<file path="config.mk">
export PLATFORM = asap7
export DESIGN_NAME = alu_pwr_seq
export DESIGN_NICKNAME = d
export VERILOG_FILES = /design/src/rtl/alu_pwr_seq.sv
export SDC_FILE = /design/constraint.sdc
export NUM_CORES = 1
export LEC_CHECK = 0
export ABC_AREA = 1
export ABC_CLOCK_PERIOD_IN_PS = 370
export BUFFER_PORTS_ARGS = -buffer_cell BUFx4_ASAP7_75t_R
export CORE_MARGIN = 1.2
export CORE_UTILIZATION = 50
export CORNER = TC
export DETAILED_ROUTE_END_ITERATION = 7
export PLACE_DENSITY_LB_ADDON = 0.3
export SETUP_SLACK_MARGIN = 50.0
export SYNTH_ARGS = -nofsm -noshare
export SYNTH_HDL_FRONTEND = slang
export SYNTH_SLANG_ARGS = --single-unit
</file>
<file path="constraint.sdc">
# times in ps, capacitances in fF
create_clock -name clk -period 370 [get_ports clk]
set_input_delay 55.5 -clock clk [delete_from_list [all_inputs] [get_ports clk]]
set_output_delay 55.5 -clock clk [all_outputs]
set_load 0.5 [all_outputs]
</file>
<file path="src/rtl/alu_pwr_seq.sv">
// Power-sequencing controller for the gated ALU domain: drains, clamps, isolates
// and removes power in a fixed order, and reverses that order on power-up.
module alu_pwr_seq #(
  parameter int unsigned PWR_UP_CYC = 4,
  parameter int unsigned RST_CYC    = 2,
  parameter int unsigned ISO_CYC    = 2,
  parameter int unsigned PWR_DN_CYC = 3,
  parameter int unsigned DRAIN_MAX  = 8,
  parameter logic [15:0] CLAMP_RST  = 16'h0000
) (
  input  logic        clk,
  input  logic        rst,
  input  logic        pwr_req,
  input  logic        alu_busy,
  input  logic [15:0] alu_result,
  input  logic        start_in,
  output logic        start_out,
  output logic        alu_pwr_en,
  output logic        iso_en,
  output logic        alu_rst_n,
  output logic [15:0] clamp_value,
  output logic        alu_ready,
  output logic [2:0]  pwr_state,
  output logic        drain_timeout
);

  localparam int unsigned CNT_W = 8;
  localparam int unsigned DAT_W = 16;

  typedef enum logic [2:0] {
    S_OFF     = 3'd0,
    S_PWR_UP  = 3'd1,
    S_RST_REL = 3'd2,
    S_ON      = 3'd4,
    S_DRAIN   = 3'd5,
    S_ISO_ON  = 3'd6,
    S_PWR_DN  = 3'd7
  } state_e;

  state_e             state_q, state_d;
  logic [CNT_W-1:0]   cnt_q, cnt_d;
  logic [DAT_W-1:0]   clamp_q, clamp_d;
  logic               pwr_en_q, pwr_en_d;
  logic               iso_q, iso_d;
  logic               rst_n_q, rst_n_d;
  logic               ready_q, ready_d;
  logic               timeout_q, timeout_d;

  // Next-state, dwell counter and clamp capture
  always_comb begin
    state_d   = state_q;
    cnt_d     = cnt_q + CNT_W'(1);
    clamp_d   = clamp_q;
    timeout_d = 1'b0;
    case (state_q)
      S_OFF:     if (pwr_req) state_d = S_PWR_UP;
      S_PWR_UP:  if (cnt_q == CNT_W'(PWR_UP_CYC - 1)) state_d = S_RST_REL;
      S_RST_REL: if (cnt_q == CNT_W'(RST_CYC - 1)) state_d = S_ON;
      S_ON:      if (!pwr_req) state_d = S_DRAIN;
      S_DRAIN: begin
        if (!alu_busy) begin
          state_d = S_ISO_ON;
          clamp_d = alu_result;
        end else if (cnt_q == CNT_W'(DRAIN_MAX - 1)) begin
          state_d   = S_ISO_ON;
          clamp_d   = alu_result;
          timeout_d = 1'b1;
        end
      end
      S_ISO_ON:  if (cnt_q == CNT_W'(ISO_CYC - 1)) state_d = S_PWR_DN;
      S_PWR_DN:  if (cnt_q == CNT_W'(PWR_DN_CYC - 1)) state_d = S_OFF;
      default:   state_d = S_OFF;
    endcase
    if (state_d != state_q) cnt_d = '0;
  end

  // Domain controls are decoded from the next state so they register with it
  always_comb begin
    pwr_en_d = 1'b0;
    iso_d    = 1'b1;
    rst_n_d  = 1'b0;
    ready_d  = 1'b0;
    case (state_d)
      S_PWR_UP:  pwr_en_d = 1'b1;
      S_RST_REL: begin
        pwr_en_d = 1'b1;
        rst_n_d  = 1'b1;
      end
      S_ON: begin
        pwr_en_d = 1'b1;
        iso_d    = 1'b0;
        rst_n_d  = 1'b1;
        ready_d  = 1'b1;
      end
      S_DRAIN: begin
        pwr_en_d = 1'b1;
        iso_d    = 1'b0;
        rst_n_d  = 1'b1;
      end
      S_ISO_ON: begin
        pwr_en_d = 1'b1;
        rst_n_d  = 1'b1;
      end
      default: ;
    endcase
  end

  always_ff @(posedge clk or posedge rst) begin
    if (rst) begin
      state_q   <= S_OFF;
      cnt_q     <= '0;
      clamp_q   <= CLAMP_RST;
      pwr_en_q  <= 1'b0;
      iso_q     <= 1'b1;
      rst_n_q   <= 1'b0;
      ready_q   <= 1'b0;
      timeout_q <= 1'b0;
    end else begin
      state_q   <= state_d;
      cnt_q     <= cnt_d;
      clamp_q   <= clamp_d;
      pwr_en_q  <= pwr_en_d;
      iso_q     <= iso_d;
      rst_n_q   <= rst_n_d;
      ready_q   <= ready_d;
      timeout_q <= timeout_d;
    end
  end

  assign pwr_state     = state_q;
  assign alu_pwr_en    = pwr_en_q;
  assign iso_en        = iso_q;
  assign alu_rst_n     = rst_n_q;
  assign alu_ready     = ready_q;
  assign clamp_value   = clamp_q;
  assign drain_timeout = timeout_q;
  assign start_out     = start_in & ready_q;

endmodule

</file>
==> metrics.md, run 1 <==
| Metric | Value |
|---|---|
| Outcome | `finished, final reports clean` |
| Gpl congestion | `0.5501` |
| Synthesized area | `26.29 um2` |
| Clk Tree Root Cell | `BUFx2` |
| Dpl ws | `75.40 ps` |
| FF-to-FF Start | `cnt_q[5]$_DFF_PP0_` |
| Post-Route Setup TNS | `0 ps` |
| 1st-pass router iterations | `3` |
| M4 Track Usage GR | `2.658%` |
| Total Power | `0.5170 mW` |
| Min Tclk post-route | `300.4 ps` |
| RSZ-0062 raised after global routing | `no` |
| Row cnt | `26` |
| Antenna Nets Post-Route | `0` |
| Count of final max-slew check failures | `0` |
| Syn Area/Cell | `0.1444 um2` |
| Seq/Total Area, Yosys | `46.15%` |
| CTS resizes | `0` |
| Crit Reg-Reg Endpoint | `clamp_value[2]$_DFFE_PP0P_` |
| Most frequent cells in the layout | `45 x BUFx4, 32 x DFFASRHQNx1, 32 x TIEHIx1` |
| Slew HR | `67.12%` |
| Worst Setup Path Type | `reg2reg` |
| Setup crit end | `clamp_value[2]$_DFFE_PP0P_` |
| Cts-stage hold buffer count | `0` |
| Pin count of the biggest net entering global routing | `33` |
| # H-tree levels | `2` |
| Largest area contributor in the netlist | `DFFASRHQNx1` |
| Slowest CP cell | `DFFASRHQNx1` |
| Initial Util | `52.14%` |
| Worst setup margin | `69.56 ps` |
| DP HPWL | `361.2 um` |
| First-pass GRT wire length | `750 um` |
| Total Routed Length | `446 um` |
| Startpoint types | `flip-flop` |
| Period utilization | `81.20%` |
| Die H | `9.650 um` |
| CP Capture Type | `flip-flop` |
| GR Util M3 | `13.18%` |
| DRT iter0 DRCs | `44` |
| FF+latch count, synth | `32` |
| Port bufs | `45` |
| Core ar. | `50.42 um2` |
| Post-synthesis cell count | `182` |
| Achievable clock frequency | `3.328 GHz` |
| Post-CTS setup buffers | `0` |
| Avg WL per Cell | `1.416 um` |
| Main area contributors after synthesis | `DFFASRHQNx1 46%, NOR2x1 9.0%, AO21x1 6.3%` |
| Cell variety after synth | `27` |
| Syn. warnings | `1` |
| Final Hold Vio Count | `0` |
| Layout cell share with drive strength beyond 1 | `29.28%` |
| Die X | `9.650 um` |
| Inserted Clock Buffers | `5` |
| # diodes | `0` |
| WHS | `26.99 ps` |
| Worst slew pin tran | `105.2 ps` |
| Count of final setup violators | `0` |
| Clock slew at reported path FFs | `31 ps` |
| Static Leakage | `23.45 nW` |
| Vias per cell | `5.565` |
| Worst Setup SP | `cnt_q[5]$_DFF_PP0_` |
| P per Cell Area | `15080 nW/um2` |
| Post-route DRC violation count | `0` |
| Path depth of the worst reg2reg path | `7` |
| WP data arrival | `335 ps` |
| Vias | `1753` |
| Syn-to-layout area delta | `30.45%` |
| Maxcap violations | `0` |
| Boundary pin count | `46` |
| Gr ovfl total | `0` |
| CP required | `405 ps` |
| Max VDD drop | `0.003329 V` |
| Nets | `283` |
| Tot GR Track Use | `6.341%` |
| Gr busiest metal | `M3` |
| Util after Layout | `68.02%` |
| Share of the synthesized area in the top cell type | `46.15%` |
| CP Max Fanout | `32` |
| Die Footprint | `93.12 um2` |
| Clock Latency Late Sink | `50 ps` |
| Crit path cell chain | `NAND2x2 > NOR2x2 > NAND3x1 > AOI21x1 > BUFx3 > NOR2x1 > AO21x1` |
| Maximum root-to-sink buffer count | `2` |
| Max stage delay on crit path | `85 ps` |
| CTS tree | `built` |
| # clock sinks | `32` |
| M2 track demand over resource | `12.54%` |
| Worst R2R Setup Slack | `70 ps` |
| Vias in the first global route | `1722` |
| Setup Skew | `4.445 ps` |
| Commonest non-fill, non-tap cell in the layout | `BUFx4` |
| Min-Delay Path Class | `in2reg` |
critical path, delay by kind of cell (launching register included):
kind | cells | cell delay (ps)
DFF | 1 | 85
AOI/OAI and AO/OA | 2 | 44
buffers and inverters | 1 | 54
and+or+nand+nor | 4 | 96
flip-flops by register name, indices dropped and copies added (netlist names):
name	count
clamp_value	16
pwr_state	3
alu_ready	1
iso_en	1
cnt_q	8
alu_pwr_en	1
alu_rst_n	1
drain_timeout	1
how the worst min path moves through the flow:
stage                                from                    endpoint  cells after the start
2_1_floorplan               alu_result[0]  clamp_value[0]$_DFFE_PP0P_                      1
3_3_place_gp   clamp_value[6]$_DFFE_PP0P_  clamp_value[6]$_DFFE_PP0P_                      2
3_5_place_dp   clamp_value[6]$_DFFE_PP0P_  clamp_value[6]$_DFFE_PP0P_                      2
4_1_cts                     alu_result[2]  clamp_value[2]$_DFFE_PP0P_                      2
5_1_grt                     alu_result[2]  clamp_value[2]$_DFFE_PP0P_                      2
6_report                    alu_result[2]  clamp_value[2]$_DFFE_PP0P_                      2
cell families (layout without fill, tap and decap cells):
logic type,after synthesis,count (layout),synth area share [%]
buf+inv,41,91,8.819
compound gates,37,37,15.97
xor+xnor,4,4,2.440
simple gates,67,67,26.46
other cells,1,32,0.1664
flops,32,32,46.15
where the power goes:
group / switching, mW / total, mW / internal [mW]
combinational: 0.125 / 0.253 / 0.129
clock: 0.0344 / 0.0797 / 0.0453
sequential: 0.0358 / 0.184 / 0.148
synthesized netlist by cell type, drive strengths merged:
cell and number:
XOR2 2, OR3 1, AND3 2, NAND2 20
AOI21 3, AOI211 8, BUF 6, NOR2 29
OR2 3, AND4 1, DFFASRHQN 32, NAND3 5
NOR3 4, TIEHI 1, OAI21 5, XNOR2 2
AND2 2, AO21 19, INV 35, OA21 2
layout make-up:
class / instances / area [um2]
clock buffer: 8 / 0.9477
multi-input combinational: 108 / 11.80
inverter: 35 / 1.589
fill: 277 / 16.13
tap: 52 / 1.516
tie: 32 / 1.400
sequential: 32 / 12.13
timing repair buffer: 48 / 4.913
metrics by stage:
step / area, um2 / instances
after floorplan: 27.64 / 213
after global placement: 33.34 / 307
after detailed placement: 33.34 / 307
after CTS: 34.29 / 315
after global routing: 34.29 / 315
final: 34.29 / 315
metal layers:
layer	vias up	routed length, um
M7	-	0
M6	0	0
M5	0	31
M4	38	44
M3	92	219
M2	934	150
M1	689	-
Note: power is estimated with default switching activity, not from simulation.
==> run 2, diff against run 1 <==
--- a/config.mk
+++ b/config.mk
@@ -6,10 +6,10 @@
 export NUM_CORES = 1
 export LEC_CHECK = 0
 export ABC_AREA = 1
-export ABC_CLOCK_PERIOD_IN_PS = 370
+export ABC_CLOCK_PERIOD_IN_PS = 270
 export BUFFER_PORTS_ARGS = -buffer_cell BUFx4_ASAP7_75t_R
 export CORE_MARGIN = 1.2
-export CORE_UTILIZATION = 50
+export CORE_UTILIZATION = 49
 export CORNER = TC
 export DETAILED_ROUTE_END_ITERATION = 7
 export PLACE_DENSITY_LB_ADDON = 0.3
==> constraint.sdc (replaced) <==
# times in ps, capacitances in fF
create_clock -name clk -period 270 [get_ports clk]
set_input_delay 40.5 -clock clk [delete_from_list [all_inputs] [get_ports clk]]
set_output_delay 40.5 -clock clk [all_outputs]
set_load 0.5 [all_outputs]
==> metrics.md, run 2 (synthesis results as in run 1) <==
| Metric | Value |
|---|---|
| Worst setup margin | `-0.1427 ps` |
| Comb pwr share | `58.0%` |
| Min-Delay Path Class | `in2reg` |
| CP Max Fanout | `5` |
| CTS tree | `built` |
| Static Leakage | `31.50 nW` |
| Tot GR Track Use | `6.767%` |
| Most frequent cells in the layout | `42 x BUFx4, 32 x DFFASRHQNx1, 32 x TIEHIx1` |
| Sequential Power Share | `30.8%` |
| Max reg flops | `16` |
| DRT iter0 DRCs | `4` |
| Filler cells | `257` |
| DP HPWL | `374 um` |
| Pin count of the biggest net entering global routing | `26` |
| Vias | `1917` |
| Boundary pin count | `46` |
| Syn-to-layout area delta | `47.59%` |
| Placed cell area | `34.67 um2` |
| CP required | `302 ps` |
| Avg WL per Cell | `1.533 um` |
| Pint | `0.4871 mW` |
| Vias in the first global route | `1770` |
| Antenna Nets Post-Route | `0` |
| Util after Layout | `76.38%` |
| Clk Tree Root Cell | `BUFx2` |
| Layout cell share with drive strength beyond 1 | `43.05%` |
| Setup Skew | `6.219 ps` |
| WHS | `9.374 ps` |
| Finished Layout Cells | `347` |
| Failing checks | `negative setup slack` |
| # diodes | `0` |
| P per Cell Area | `20640 nW/um2` |
| Outcome | `finished, violations left` |
| Maxcap violations | `0` |
| Total Routed Length | `532 um` |
| Placed Instances | `320` |
| # clock sinks | `32` |
| Port bufs | `45` |
| Core ar. | `50.80 um2` |
| 1st-pass router iterations | `2` |
| Gpl congestion | `0.5283` |
| Switching Share | `39.16%` |
| # H-tree levels | `2` |
| Inserted Clock Buffers | `5` |
| Maximum root-to-sink buffer count | `2` |
| Nets | `315` |
| Startpoint types | `flip-flop` |
| Slew HR | `74.58%` |
| Die X | `9.724 um` |
| Clock slew at reported path FFs | `35 ps` |
| Initial Util | `51.75%` |
| Worst slew pin tran | `81.33 ps` |
| First-pass GRT wire length | `829 um` |
| CP Capture Type | `flip-flop` |
| Final Hold Vio Count | `0` |
| Max VDD drop | `0.004441 V` |
| Clock share of power | `11.2%` |
| Vias per cell | `5.524` |
| Count of final max-slew check failures | `0` |
| WL M3 | `272 um` |
| NetSw | `0.3135 mW` |
| M2 Wirelength | `184 um` |
| Period utilization | `100.1%` |
| Commonest non-fill, non-tap cell in the layout | `BUFx4` |
| Gr ovfl total | `0` |
| Die Footprint | `94.56 um2` |
| Min Tclk post-route | `270.1 ps` |
| Post-route DRC violation count | `0` |
| Design area | `38.80 um2` |
| Row cnt | `26` |
| RSZ-0062 raised after global routing | `yes` |
| WP data arrival | `302 ps` |
| Achievable clock frequency | `3.702 GHz` |
| Count of final setup violators | `1` |
| Die H | `9.724 um` |
| Worst Setup Path Type | `reg2reg` |
| Clock Latency Late Sink | `53 ps` |
| M4 wire length | `40 um` |
-- run 2: final timing paths --
check	startpoint	endpoint	slack, ps	cells after the start
setup / recovery	cnt_q[6]$_DFF_PP0_	iso_en$_DFF_PP1_	-0.1	8
hold / removal	alu_result[12]	clamp_value[12]$_DFFE_PP0P_	9	2
setup reg to reg	cnt_q[6]$_DFF_PP0_	iso_en$_DFF_PP1_	-0.1	8
hold reg to reg	clamp_value[1]$_DFFE_PP0P_	clamp_value[1]$_DFFE_PP0P_	74	2
max in group asynchronous	rst	cnt_q[0]$_DFF_PP0_	166	4
min in group asynchronous	rst	pwr_state[2]$_DFF_PP0_	18	3
-- run 2: metrics by stage --
stage / total power [mW] / setup TNS (ps) / setup slack, ps
5_1_grt: 0.8339 / -78.82 / -8.682
3_3_place_gp: 0.6322 / 0 / 4.415
6_report: 0.8006 / -0.1427 / -0.1427
2_1_floorplan: 0.5055 / -16.90 / -1.382
3_5_place_dp: 0.6378 / -0.2350 / -0.1460
4_1_cts: 0.7594 / 0 / 0.7136
-- run 2: per-layer routing --
layer  share of wire, %  vias up  GRT usage (%)
M5                  6.4        0          3.393
M4                  7.5       38          2.431
M2                   35     1030          13.61
M6                    0        0              0
M3                   51       96          13.58
M1                    -      753              -
M7                    0        -              0
-- run 2: power groups by stage --
| stage | combinational (mW) | sequential [mW] | clock, mW |
|---|---|---|---|
| final | 0.465 | 0.247 | 0.0894 |
| after floorplan | 0.263 | 0.243 | 0 |
| after global routing | 0.489 | 0.250 | 0.0946 |
| after CTS | 0.431 | 0.239 | 0.0900 |
| after detailed placement | 0.395 | 0.243 | 0 |
| after global placement | 0.391 | 0.241 | 0 |
-- run 2: worst max-delay path: stages, from the launching register on --
cell         delay [ps]
DFFASRHQNx1          78
NAND2x2              24
INVx2                12
NAND2x2              17
NOR2x1               16
OAI21x1              25
BUFx3                28
NOR3x2               24
NAND2x2              22
-- run 2: area by class of cell --
| class | count | area [um2] | share of cell area (%) |
|---|---|---|---|
| sequential | 32 | 12.13 | 31.27 |
| clock inverter | 2 | 0.1604 | 0.4134 |
| tie | 32 | 1.400 | 3.608 |
| tap | 52 | 1.516 | 3.908 |
| inverter | 35 | 1.720 | 4.434 |
| clock buffer | 6 | 0.5686 | 1.466 |
| timing repair buffer | 79 | 8.325 | 21.46 |
| multi-input combinational | 109 | 12.98 | 33.45 |
-- run 2: timing repair --
item,CTS,global route
pin swaps,8,15
setup buffers,7,8
hold endpoints to repair,0,1
gates resized for setup,17,20
setup endpoints to repair,34,34
cloned,1,2
hold buffers,0,1
==> run 3, diff against run 2 <==
--- a/config.mk
+++ b/config.mk
@@ -7,11 +7,13 @@
 export LEC_CHECK = 0
 export ABC_AREA = 1
 export ABC_CLOCK_PERIOD_IN_PS = 270
-export BUFFER_PORTS_ARGS = -buffer_cell BUFx4_ASAP7_75t_R
+export CORE_ASPECT_RATIO = 0.75
 export CORE_MARGIN = 1.2
-export CORE_UTILIZATION = 49
+export CORE_UTILIZATION = 50
 export CORNER = TC
+export CTS_CLUSTER_SIZE = 40
 export DETAILED_ROUTE_END_ITERATION = 7
+export DONT_BUFFER_PORTS = 1
 export PLACE_DENSITY_LB_ADDON = 0.3
 export SETUP_SLACK_MARGIN = 50.0
 export SYNTH_ARGS = -nofsm -noshare
==> metrics.md, run 3 (synthesis results as in run 1) <==
| Metric | Value |
|---|---|
| Antenna Nets Post-Route | `0` |
| Worst Setup Path Type | `reg2reg` |
| Crit path cell chain | `NAND2x1 > NOR2x2 > NAND3x1 > AOI21x1 > BUFx10 > NOR2x1 > AO21x1` |
| Max reg flops | `16` |
| Count of final max-slew check failures | `0` |
| Static Leakage | `25.68 nW` |
| Placed Instances | `269` |
| Placed cell area | `30.08 um2` |
| Boundary pin count | `46` |
| Dpl ws | `0.3179 ps` |
| CP Buf/Inv Count | `1` |
| WP data arrival | `305 ps` |
| Avg WL per Cell | `1.685 um` |
| Vias per cell | `5.929` |
| Inserted Clock Buffers | `5` |
| Die X | `10.77 um` |
| Most frequent cells in the layout | `32 x DFFASRHQNx1, 32 x TIEHIx1, 27 x INVx1` |
| # H-tree levels | `2` |
| Clock slew at reported path FFs | `31 ps` |
| Final Hold Vio Count | `0` |
| WHS | `4.082 ps` |
| Syn-to-layout area delta | `30.84%` |
| Period utilization | `100.0%` |
| Post-route DRC violation count | `0` |
| # diodes | `0` |
| Vias | `1826` |
| Total Power | `0.6985 mW` |
| Layout cell share with drive strength beyond 1 | `35.23%` |
| Clock Latency Late Sink | `52 ps` |
| Min-Delay Path Class | `in2reg` |
| Design area | `34.39 um2` |
| Vias in the first global route | `1692` |
| CP required | `304 ps` |
| Hold Path Stages | `2` |
| Pin count of the biggest net entering global routing | `33` |
| Core ar. | `49.40 um2` |
| Tot GR Track Use | `7.069%` |
| Util after Layout | `69.63%` |
| # clock sinks | `32` |
| DP HPWL | `344.3 um` |
| Initial Util | `53.22%` |
| 1st-pass router iterations | `2` |
| Row cnt | `22` |
| Achievable clock frequency | `3.703 GHz` |
| Startpoint types | `flip-flop` |
| Total Routed Length | `519 um` |
| Setup Skew | `5.320 ps` |
| Gr ovfl total | `0` |
| CP top delay family | `simple AND/OR/NAND/NOR gates` |
| Count of final setup violators | `1` |
| Maxcap violations | `0` |
| Min Tclk post-route | `270.0 ps` |
| Failing checks | `negative setup slack` |
| First-pass GRT wire length | `840 um` |
| Maximum root-to-sink buffer count | `2` |
| Max stage delay on crit path | `73 ps` |
| Worst setup margin | `-0.01868 ps` |
| CP Capture Type | `flip-flop` |
| Max VDD drop | `0.008405 V` |
| Port bufs | `0` |
| RSZ-0062 raised after global routing | `yes` |
| Filler cells | `229` |
| Worst path depth | `7` |
| Die Footprint | `93.49 um2` |
| Outcome | `finished, violations left` |
| Die H | `8.679 um` |
| Gpl congestion | `0.5393` |
| Clk Tree Root Cell | `BUFx2` |
| Post-Route Setup TNS | `-0.01868 ps` |
| CTS tree | `built` |
| Slew HR | `68.21%` |
| Path depth of the worst reg2reg path | `7` |
| Slowest CP cell | `DFFASRHQNx1` |
| Finished Layout Cells | `308` |
| P per Cell Area | `20310 nW/um2` |
| CP Max Fanout | `8` |
| Nets | `284` |
| DRT iter0 DRCs | `29` |
| Worst slew pin tran | `101.7 ps` |
[run 3: repair_timing]
action | in CTS | in global routing
endpoints found under the setup margin | 32 | 32
setup buffers | 8 | 3
resized for setup | 14 | 7
cloned | 2 | 0
hold buffers | 17 | 1
endpoints found under the hold margin | 17 | 4
pin swaps | 20 | 11
[run 3: final timing paths]
check,slack [ps],start,to
max in group asynchronous,203,rst,iso_en$_DFF_PP1_
setup reg to reg,-0.02,cnt_q[7]$_DFF_PP0_,clamp_value[10]$_DFFE_PP0P_
setup / recovery,-0.02,cnt_q[7]$_DFF_PP0_,clamp_value[10]$_DFFE_PP0P_
hold / removal,4,alu_result[6],clamp_value[6]$_DFFE_PP0P_
min in group asynchronous,16,rst,clamp_value[5]$_DFFE_PP0P_
hold reg to reg,75,clamp_value[0]$_DFFE_PP0P_,clamp_value[0]$_DFFE_PP0P_
[run 3: layout make-up]
| cell class | count | area (um2) | share of cell area (%) |
|---|---|---|---|
| Clock buffer | 7 | 0.7144 | 2.077 |
| Clock inverter | 1 | 0.07290 | 0.2120 |
| Inverter | 35 | 1.648 | 4.790 |
| Multi-Input combinational cell | 108 | 12.54 | 36.46 |
| Sequential cell | 32 | 12.13 | 35.27 |
| Tap cell | 44 | 1.283 | 3.730 |
| Tie cell | 32 | 1.400 | 4.070 |
| Timing Repair Buffer | 49 | 4.607 | 13.40 |
[run 3: power by group]
part           internal, mW  switching (mW)
registers             0.203          0.0409
clock network        0.0450          0.0494
logic                 0.162           0.198
[run 3: worst reg2reg max path: stages (launching register included)]
cell	delay (ps)
DFFASRHQNx1	73
NAND2x1	24
NOR2x2	20
NAND3x1	22
AOI21x1	34
BUFx10	42
NOR2x1	19
AO21x1	18
[run 3: layer usage]
layer	global-route usage, %	vias up	wire length (um)
M7	0	-	0
M6	0	0	0
M5	2.680	0	25
M4	2.688	30	57
M3	13.03	124	242
M2	16.43	983	194
M1	-	689	-
